**config.mk**
```make
export PLATFORM = ihp-sg13g2
export DESIGN_NAME = reg_bank
export DESIGN_NICKNAME = d
export VERILOG_FILES = /design/src/rtl/reg_bank.sv
export SDC_FILE = /design/constraint.sdc
export NUM_CORES = 1
export LEC_CHECK = 0
export BUFFER_PORTS_ARGS = -buffer_cell sg13g2_buf_2
export CORE_MARGIN = 25
export CORE_UTILIZATION = 59
export CTS_CLUSTER_SIZE = 8
export DETAILED_ROUTE_END_ITERATION = 8
export PLACE_DENSITY = 0.82
export SYNTH_ARGS = -nofsm -noshare
export SYNTH_HDL_FRONTEND = slang
export SYNTH_SLANG_ARGS = --single-unit
```
**constraint.sdc**
```tcl
create_clock -name clk -period 2.18 [get_ports clk]
set_input_delay 0.109 -clock clk [delete_from_list [all_inputs] [get_ports clk]]
set_output_delay 0.109 -clock clk [all_outputs]
set_load 0.005 [all_outputs]
```
**src/rtl/reg_bank.sv**
```systemverilog
// reg_bank: DEPTH x WIDTH register bank for the processor datapath.
//   One write port that executes an in-place op on the addressed register:
//   LOAD, INC, DEC or SHL. It also updates the carry and zero status flags.
//   Two read ports each have their own enable and give registered outputs.
//   A write to the address being read in the same cycle is bypassed, so the
//   read returns the new value.
// Ports:
//   clk, rst_n             clock, asynchronous active-low reset
//   wr_en, wr_addr, wr_op  write strobe, target register, op (00 LD 01 INC 10 DEC 11 SHL)
//   wr_data                LOAD operand
//   rd_en_a/b, rd_addr_a/b read enables and addresses (enable low holds the output)
//   rd_data_a/b            registered read data
//   flag_c, flag_z         carry/borrow/shift-out and zero of the last executed write
module reg_bank #(
  parameter int  WIDTH = 8,
  parameter int  DEPTH = 4,
  localparam int AW    = $clog2(DEPTH)
) (
  input  logic             clk,
  input  logic             rst_n,
  input  logic             wr_en,
  input  logic [AW-1:0]    wr_addr,
  input  logic [1:0]       wr_op,
  input  logic [WIDTH-1:0] wr_data,
  input  logic             rd_en_a,
  input  logic [AW-1:0]    rd_addr_a,
  output logic [WIDTH-1:0] rd_data_a,
  input  logic             rd_en_b,
  input  logic [AW-1:0]    rd_addr_b,
  output logic [WIDTH-1:0] rd_data_b,
  output logic             flag_c,
  output logic             flag_z
);

  localparam logic [1:0] OP_LOAD = 2'b00;
  localparam logic [1:0] OP_INC  = 2'b01;
  localparam logic [1:0] OP_DEC  = 2'b10;
  localparam logic [1:0] OP_SHL  = 2'b11;

  // Returns {carry, result} for one write op applied to old value v.
  function automatic logic [WIDTH:0] exec_op(
    input logic [1:0]       op,
    input logic [WIDTH-1:0] v,
    input logic [WIDTH-1:0] d
  );
    logic [WIDTH:0] res;
    case (op)
      OP_LOAD: res = {1'b0, d};
      // Extending to WIDTH+1 bits makes the top bit the carry out.
      OP_INC:  res = {1'b0, v} + (WIDTH+1)'(1);
      // A borrow happens only when decrementing zero.
      OP_DEC:  res = {(v == {WIDTH{1'b0}}), v - WIDTH'(1)};
      OP_SHL:  res = {v[WIDTH-1], v[WIDTH-2:0], 1'b0};
      default: res = {1'b0, v};
    endcase
    return res;
  endfunction

  logic [WIDTH-1:0] bank_r [DEPTH];
  logic [WIDTH-1:0] old_s;
  logic [WIDTH-1:0] result_s;
  logic             carry_s;

  // Compute the write result from the addressed register's current value.
  always_comb begin
    old_s               = bank_r[wr_addr];
    {carry_s, result_s} = exec_op(wr_op, old_s, wr_data);
  end

  // Register bank storage and status flags.
  always_ff @(posedge clk or negedge rst_n) begin
    if (!rst_n) begin
      for (int i = 0; i < DEPTH; i++) begin
        bank_r[i] <= {WIDTH{1'b0}};
      end
      flag_c <= 1'b0;
      flag_z <= 1'b0;
    end else if (wr_en) begin
      bank_r[wr_addr] <= result_s;
      flag_c          <= carry_s;
      flag_z          <= (result_s == {WIDTH{1'b0}});
    end else begin
      flag_c <= flag_c;
      flag_z <= flag_z;
    end
  end

  // Read port A: registered, with write-first bypass on an address match.
  always_ff @(posedge clk or negedge rst_n) begin
    if (!rst_n) begin
      rd_data_a <= {WIDTH{1'b0}};
    end else if (rd_en_a) begin
      if (wr_en && (rd_addr_a == wr_addr)) begin
        rd_data_a <= result_s;
      end else begin
        rd_data_a <= bank_r[rd_addr_a];
      end
    end else begin
      rd_data_a <= rd_data_a;
    end
  end

  // Read port B: same behaviour as port A, independent address and enable.
  always_ff @(posedge clk or negedge rst_n) begin
    if (!rst_n) begin
      rd_data_b <= {WIDTH{1'b0}};
    end else if (rd_en_b) begin
      if (wr_en && (rd_addr_b == wr_addr)) begin
        rd_data_b <= result_s;
      end else begin
        rd_data_b <= bank_r[rd_addr_b];
      end
    end else begin
      rd_data_b <= rd_data_b;
    end
  end

endmodule

```
==> impl.org, run 1 <==
** Floorplan
- 39 I/O pins were placed.
- Total core area :: 9300 µm²
- The floorplan has 25 rows.
- During tapcell insertion the tool placed 0 well taps.
- From bottom edge to top edge, the die measures 149 µm.
- The die covers 22200 µm².
- In this run the horizontal extent of the chip is 149 µm.
- Once the floorplan was initialized, standard cells occupied 62.2% of the core.

** Finish
- 0 antenna diodes ended up in the layout.
- Measured on the finished design, the core utilization comes to between 60% and 70%.
- Of the cells placed in the final design, the portion with a size suffix greater than 1 is 13.4%.
- Area growth syn-to-layout :: 8.79%
- Design Area, Final :: about 6300 µm²
- Once layout is complete, the cells apart from fillers number around 390.
- Fin nets :: between 400 and 500

** Global route
- Global routing used 7.14% of the available tracks.
- Via count of the first global-routing pass :: 2660
- First-pass GRT wire length :: between 15000 and 20000 µm
- Entering global routing, the biggest net connects 9 pins.
- Overflow after GRT :: 0
- Number of antenna violations at the first check in global routing :: 0

** Critical path
- Biggest fanout along the worst timing path :: 7
- Type of the setup path with the least slack :: reg -> reg
- Type of destination of the critical path :: flop
- Crit Reg-Reg Startpoint :: bank_r[11]
- At the worst endpoint, the required time is 2.29 ns.
- The most critical setup path has its startpoint at bank_r[11].
- STA puts the critical path data arrival time at 2.02 ns.
- FF-to-FF path depth :: 8
- STA classifies the critical path startpoint as a flop.

** Yosys
- For this run, the number of Yosys warnings is 1.
- In the post-synthesis netlist, the cell with the most instances is sg13g2_dfrbpq_1.
- Sorting the synthesized cells by area gives the leading types as sg13g2_dfrbpq_1 (42%), sg13g2_mux4_1 (16%), sg13g2_o21ai_1 (7.7%), sg13g2_nand2_1 (5.4%), sg13g2_a21oi_1 (4.6%).
- Count of mapped cells out of synthesis :: 326
- Leading cell types by count after synthesis :: sg13g2_dfrbpq_1 (50), sg13g2_o21ai_1 (49), sg13g2_nand2_1 (43), sg13g2_a21oi_1 (29), sg13g2_nor2_1 (29)
- Largest area contributor in the synthesized netlist :: sg13g2_dfrbpq_1
- Synthesis produced a netlist with a net count of 347.
- Summed over its instances, the top area cell type makes up between 40% and 50% of the synthesized netlist area.
- Among all flip-flop cells after synthesis, the most frequent one is sg13g2_dfrbpq_1.
- Share of the yosys chip area belonging to registers :: 42.4%
- XOR/XNOR share of the synthesized area :: 2.26%
- Cell Area, Synth :: 5780 µm²
- Dominant combinational cell family by area after synthesis :: multiplexers
- Flops & latches, synth :: 50
- After synthesis, the netlist uses 29 different library cells.
- The synthesized netlist devotes 13.6% of its cell area to compound gates.
- Of the total synthesized cell area, the portion taken by AND, OR, NAND and NOR gates is 15.7%.
- Measured against the total synthesized area, the mux share comes to between 20% and 30%.
- Syn Area/Cell :: 17.7 µm²

** Place
- Half-perimeter wire length after detailed placement :: between 8000 and 9000 µm
- In this run the cell area measured after placement is 6130 µm².
- After detailed placement, the design holds a cell count of 373.
- Count of input and output buffers :: 38
- Routability-driven placement finished with a final weighted congestion of 0.499.

** Routing
- Post-detailed-routing wire length :: 11400 µm
- Drt first pass iters :: 4
- Summing over every cut layer, the via total after detailed routing is around 2700.
- The first routing iteration left 244 violations.
- After detailed routing, the number of remaining DRC violations is 0.
- Metal4 Wirelength :: 360 µm
- Routed length on Metal2 :: 6350 µm
- Vias/cell :: 6.89
- After detailed routing, the average wire length per cell comes to just under 30 µm.
- In the detailed route, the total length drawn on Metal3 is 4670 µm.
- The detail route stage leaves a number of antenna-violating nets equal to 0.

** STA
- Of the available clock period, the critical path in the final layout requires 87.7%.
- Final Setup Violations :: 0
- Max-fanout violation count :: 0
- Worst Tran Pin Value :: 0.438 ns
- Relative slew margins :: between 80% and 90%
- RSZ-0062 raised after global routing :: false
- The hold violation count in the final report was 0.
- Clock period minus worst slack :: 1.91 ns
- Number of max-slew violations in the final report :: 0
- Aggregate negative setup slack :: 0 ns
- Timing would allow up to about 0.52 GHz.
- Between clock sinks in the finished design, the worst skew comes to ~0.012 ns.

** Pwr
- Cell Pwr Density :: approximately 460 nW/µm²
- For this design the static power due to leakage is between 200 and 250 nW.
- Across the VDD grid, the largest voltage drop is between 3 and 4 mV.

** Clocking
- Number of buffers inserted during clock tree synthesis :: 9
- The H-tree generated during clock tree synthesis spans 3 levels.
- CTS resizes :: 0
- TritonCTS built the clock tree.
- Clock-pin slew reported for the worst setup and hold paths after clock tree synthesis :: 0.05 ns
- Root buf cell :: sg13g2_buf_4
- Insertion delay to the later sink of the worst-skew pair :: approximately 0.24 ns
- CTS sink cnt :: 50
- In this run the post-CTS setup repair buffer count came out at 0.
- In this run the deepest clock path goes through 2 buffers.
- Hold-fix buffer count after cts :: 0

** Worst hold path
- The startpoint identified for the worst hold timing path is wr_en.
- The worst hold path was traced through 2 stages.
- The min-delay analysis places its worst path in the category in -> reg.

** Outcome
- Status :: complete, no violations

** Run
- Max-capacitance violation count :: 0
==> path summary, 6_finish.rpt <==
check	slack, ns	endpoint
setup / recovery	0.27	flag_z
hold / removal	0.02	flag_c
setup reg to reg	0.27	flag_z
hold reg to reg	0.30	rd_data_b[1]
max in group asynchronous	1.42	bank_r[9]
min in group asynchronous	0.05	rd_data_b[5]
==> metrics by stage <==
step,hold WS (ns),power [mW],setup slack [ns]
after floorplan,0.206,2.28,0.652
after global placement,0.262,2.51,0.342
after detailed placement,0.267,2.55,0.259
after CTS,0.0110,2.91,0.305
after global routing,0.00185,3.05,0.162
final,0.0199,2.91,0.268
==> cell usage in the layout (no fill, tap or decap) <==
master / n
sg13g2_o21ai_1: 49
sg13g2_nand4_1: 2
sg13g2_xnor2_1: 6
sg13g2_buf_4: 9
sg13g2_inv_1: 12
sg13g2_nor2_1: 29
sg13g2_nand3_1: 12
sg13g2_and3_1: 1
sg13g2_and4_1: 1
sg13g2_a21o_1: 1
sg13g2_nor3_2: 1
sg13g2_or4_1: 2
sg13g2_mux4_1: 24
sg13g2_nor4_2: 2
sg13g2_a22oi_1: 2
sg13g2_nor2b_1: 1
sg13g2_mux2_1: 14
sg13g2_nand2_1: 43
sg13g2_nand3b_1: 5
sg13g2_and2_1: 3
sg13g2_xor2_1: 3
sg13g2_nor3_1: 3
sg13g2_buf_1: 41
sg13g2_a221oi_1: 3
sg13g2_a21oi_1: 29
sg13g2_nand2_2: 1
sg13g2_dfrbpq_1: 50
sg13g2_buf_2: 39
==> report_power, final <==
group	total (mW)	switching [mW]	internal, mW
Clock	0.370	0.209	0.161
Combinational	0.805	0.417	0.388
Sequential	1.73	0.144	1.59
==> routing by layer <==
layer   vias up  track usage (%)  part of all wire, %
Metal1     1354                -                    -
Metal2     1250             19.0                   56
Metal3       70             10.5                   41
Metal4        0           0.0418                  3.2
Metal5        -                0                    0
==> state kept, by name, indices dropped and copies added (netlist names) <==
register,cells
bank_r,32
flag_c,1
flag_z,1
rd_data_b,8
rd_data_a,8
==> area by class of cell <==
type	instances	area [µm²]
clock buffers	9	131
clock inverters	6	32.7
fillers	455	3010
inverters	6	32.7
multi-input cells	237	2990
flip-flops and latches	50	2450
repair buffers	80	651
==> cells by family after synthesis <==
| family | count (synthesis) |
|---|---|
| AOI/OAI and AO/OA | 84 |
| xor gates and xnor gates | 9 |
| buffers and inverters | 39 |
| DFF | 50 |
| muxes | 38 |
| and+or+nand+nor | 106 |
==> critical path: stages, from the launching register on <==
cell and delay (ns):
sg13g2_dfrbpq_1 0.24, sg13g2_mux4_1 0.31, sg13g2_nand4_1 0.37, sg13g2_nor3_2 0.18, sg13g2_xor2_1 0.12, sg13g2_a221oi_1 0.14
sg13g2_buf_1 0.19, sg13g2_nand3_1 0.13, sg13g2_o21ai_1 0.10
Note: power is estimated with default switching activity, not from simulation.
==> inputs of run 2 (changes only) <==
Settings changed: CORE_UTILIZATION 59 to 64, PLACE_DENSITY 0.82 to 0.88.
Clock period 2.18 ns to 2.3 ns, I/O delays scaled along.
==> run 2 against run 1 <==
Clock power down 6.8%. Combinational power down 5.6%. Global-route usage about the same. Sequential share of layout area up 0.14 points. Fmax up 1.3%. Total power down 5.6%. Worst setup slack better by 0.15 ns. Worst hold slack better by 0.018 ns. Sequential power down 5%. Critical path type unchanged. Critical endpoint is now rd_data_b[7]. Highest routed layer is now Metal5.
==> impl.org, run 2 (synthesized netlist as in run 1, its figures left out) <==
** Routing
- Number of remaining DRC errors :: 0
- Post-detailed-routing wire length :: 11000 µm
- Total number of vias :: 2689
- Number of DRC markers after the initial detailed-route iteration :: 287
- Antenna violation net count after detailed routing :: 0
- Vias/cell :: 6.98
- Before antenna repair, the detailed router went through 4 iterations.
- Wirelength per Cell :: 28.5 µm

** Critical path
- Delay of the slowest cell on the worst path :: 0.34 ns
- Worst path top cell family by delay :: simple AND/OR/NAND/NOR gates
- The worst setup path is captured at a flop.
- Crit Reg-Reg Endpoint :: rd_data_b[7]
- For the worst setup path, the data required time is 2.43 ns.
- FF-to-FF path depth :: 7
- Crit Reg-Reg Startpoint :: bank_r[24]
- Cell breakdown of the critical path :: mux4_1 -> nand4_1 -> nor3_2 -> xor2_1 -> a221oi_1 -> o21ai_1 -> mux2_1
- Biggest fanout along the worst timing path :: 8
- Data arrives at the worst endpoint at between 2 and 2.5 ns.
- The number of buffers and inverters on the critical path is 0.
- Setup slack on the worst reg-to-reg path comes out at 0.41 ns.
- The worst setup path is launched from a flop.
- CP max stage cell :: sg13g2_nand4_1
- Type of the setup path with the least slack :: reg -> reg

** Worst hold path
- The tightest min-delay check is of the in -> reg type.
- Hold path endpoint :: flag_c
- The startpoint identified for the worst hold timing path is wr_en.
- The worst hold path passes through 2 cells.

** STA
- Clk_skew :: 0.00833 ns
- Slack of the critical path :: 0.413 ns
- Setup violations remaining at the end of the flow were counted as 0.
- Final worst-path cycle share :: 82.0%
- The number of pins with negative max-slew slack in the final report was 0.
- Clock period minus worst slack :: 1.89 ns
- RSZ-0062 raised after global routing :: false
- Measured against its own limit, the worst slew margin works out to 75.9%.
- Aggregate negative setup slack :: 0 ns
- The hold violation count in the final report is 0.
- For this run, the top clock speed supported by timing is 0.530 GHz.
- Worst Tran Pin Value :: 0.605 ns
- Max-fanout violation count :: 0

** Clocking
- CTS sink cnt :: 50
- Clock-pin slew was measured on the worst setup and hold paths at 0.05 ns.
- Counting along the longest clock path gives a buffer depth of 2.
- The clock reaches the later pin of the worst-skew pair after about 0.24 ns.
- CTS resizes :: 0
- Hold-fix buffer count after cts :: 0
- Postcts setup bufs :: 0
- In this run the clock root is driven by a sg13g2_buf_4.
- Counting the buffers created by CTS gives 9.
- TritonCTS built the clock tree.
- In this run the number of H-tree levels came out at 3.

** Finish
- Cells with a size suffix above 1 make up 13.5% of the layout.
- Fin nets :: 402
- The repair_antennas step left the layout with diodes totalling 0.
- Leaving out fill and tap cells, the most frequent cells in the layout are sg13g2_dfrbpq_1 (50), sg13g2_o21ai_1 (49), sg13g2_nand2_1 (43).
- bank_r holds more flip-flops than any other register.
- Utilization of the core after routing :: 73.1%
- From synthesis to final layout, the design area changed by 8.41%.
- After filler insertion, the fill cell instance count of the layout stands at 372.
- Most common library cell in the layout ignoring fill and taps :: sg13g2_dfrbpq_1
- Registers with the highest flip-flop counts :: bank_r (32), rd_data_a (8), rd_data_b (8)
- Max FFs per register :: 32

** Global route
- Global routing used 19.1% of the available Metal2 tracks.
- Overflow after GRT :: 0
- The number of antenna violations at the first check in global routing was 0.
- Global routing used less than 1% of the available Metal4 tracks.
- Metal3 Use GR :: between 10% and 20%
- Gr busiest metal :: Metal2
- The first global-routing pass estimated 17400 µm of wire.
- The number of global-route vias before repair came to roughly 2600.
- Maximum number of pins on one net before global-route repair :: 9
- In the global route stage, overall resource usage came out at between 7 and 8%.

** Floorplan
- Starting utilization of the core area :: 67.4%
- Tap cells :: 0
- Die span in x :: 145 µm
- The floorplan has 24 rows.
- IO Pins :: 39
- Height of the die :: 145 µm
- After floorplanning, the core was sized to cover 8580 µm².
- The die covers 21000 µm².

** Place
- The congestion estimate from routability-driven global placement came to 0.494.
- Before CTS, the worst setup slack after placement is 0.358 ns.
- The count of buffers added on input and output ports is 38.
- Once detailed placement completed, the half-perimeter wirelength came to 8620 µm.

** Pwr
- VDD sags by at most 5.59 mV.
- In this run the static leakage power is around 180 nW.
- PnR Total Power :: 2.75 mW
- For this design the ratio of total power to cell area is 438 nW/µm².

** Run
- The tool flagged a number of max-cap violations equal to 0.

** Outcome
- The flow ran to the end, and the final reports show no timing, DRC or antenna violations.
-- run 2: cell types whose count changed in the layout (fill, tap and decap cells not counted), sizes merged --
cell / delta
buf: -3
-- run 2: worst max-delay path by stage --
stage,startpoint,end,depth (start not counted)
finish,bank_r[24],rd_data_b[7],7
global placement,wr_addr[0],bank_r[31],8
CTS,bank_r[8],bank_r[31],7
global route,bank_r[16],flag_z,7
detailed placement,wr_addr[1],flag_z,9
floorplan,wr_addr[1],flag_z,10
-- run 2: power breakdown --
| part | total, mW | switching [mW] | internal (mW) |
|---|---|---|---|
| combinational | 0.760 | 0.394 | 0.366 |
| sequential | 1.64 | 0.134 | 1.51 |
| clock | 0.345 | 0.193 | 0.152 |
| total | 2.75 | 0.721 | 2.03 |
-- run 2: stage by stage --
stage | std cells | hold slack, ns | instance area (µm²)
2_1_floorplan | 326 | 0.212 | 5780
3_3_place_gp | 370 | 0.284 | 6100
5_1_grt | 385 | 0.0341 | 6270
4_1_cts | 385 | 0.0381 | 6270
6_report | 385 | 0.0384 | 6270
3_5_place_dp | 370 | 0.286 | 6100
-- run 2: per-layer routing --
layer | vias to the layer above | part of all wire, % | routed length (µm)
Metal5 | - | 0.13 | 14
Metal4 | 2 | 5.2 | 569
Metal3 | 111 | 41 | 4440
Metal2 | 1230 | 54 | 5930
Metal1 | 1346 | - | -
-- run 2: worst reg2reg max path, stage delays in order, from the launching register on --
cell and delay [ns]:
sg13g2_dfrbpq_1 0.23, sg13g2_mux4_1 0.29, sg13g2_nand4_1 0.34, sg13g2_nor3_2 0.19
sg13g2_xor2_1 0.09, sg13g2_a221oi_1 0.34, sg13g2_o21ai_1 0.15, sg13g2_mux2_1 0.14
-- run 2: final cells by class --
| cell class | instances | area (µm²) | share of cell area, % |
|---|---|---|---|
| clock buffer | 9 | 131 | 2.08 |
| clock inverter | 6 | 32.7 | 0.521 |
| inverter | 6 | 32.7 | 0.521 |
| multi-input combinational | 237 | 2990 | 47.7 |
| sequential | 50 | 2450 | 39.1 |
| timing repair buffer | 77 | 630 | 10.0 |
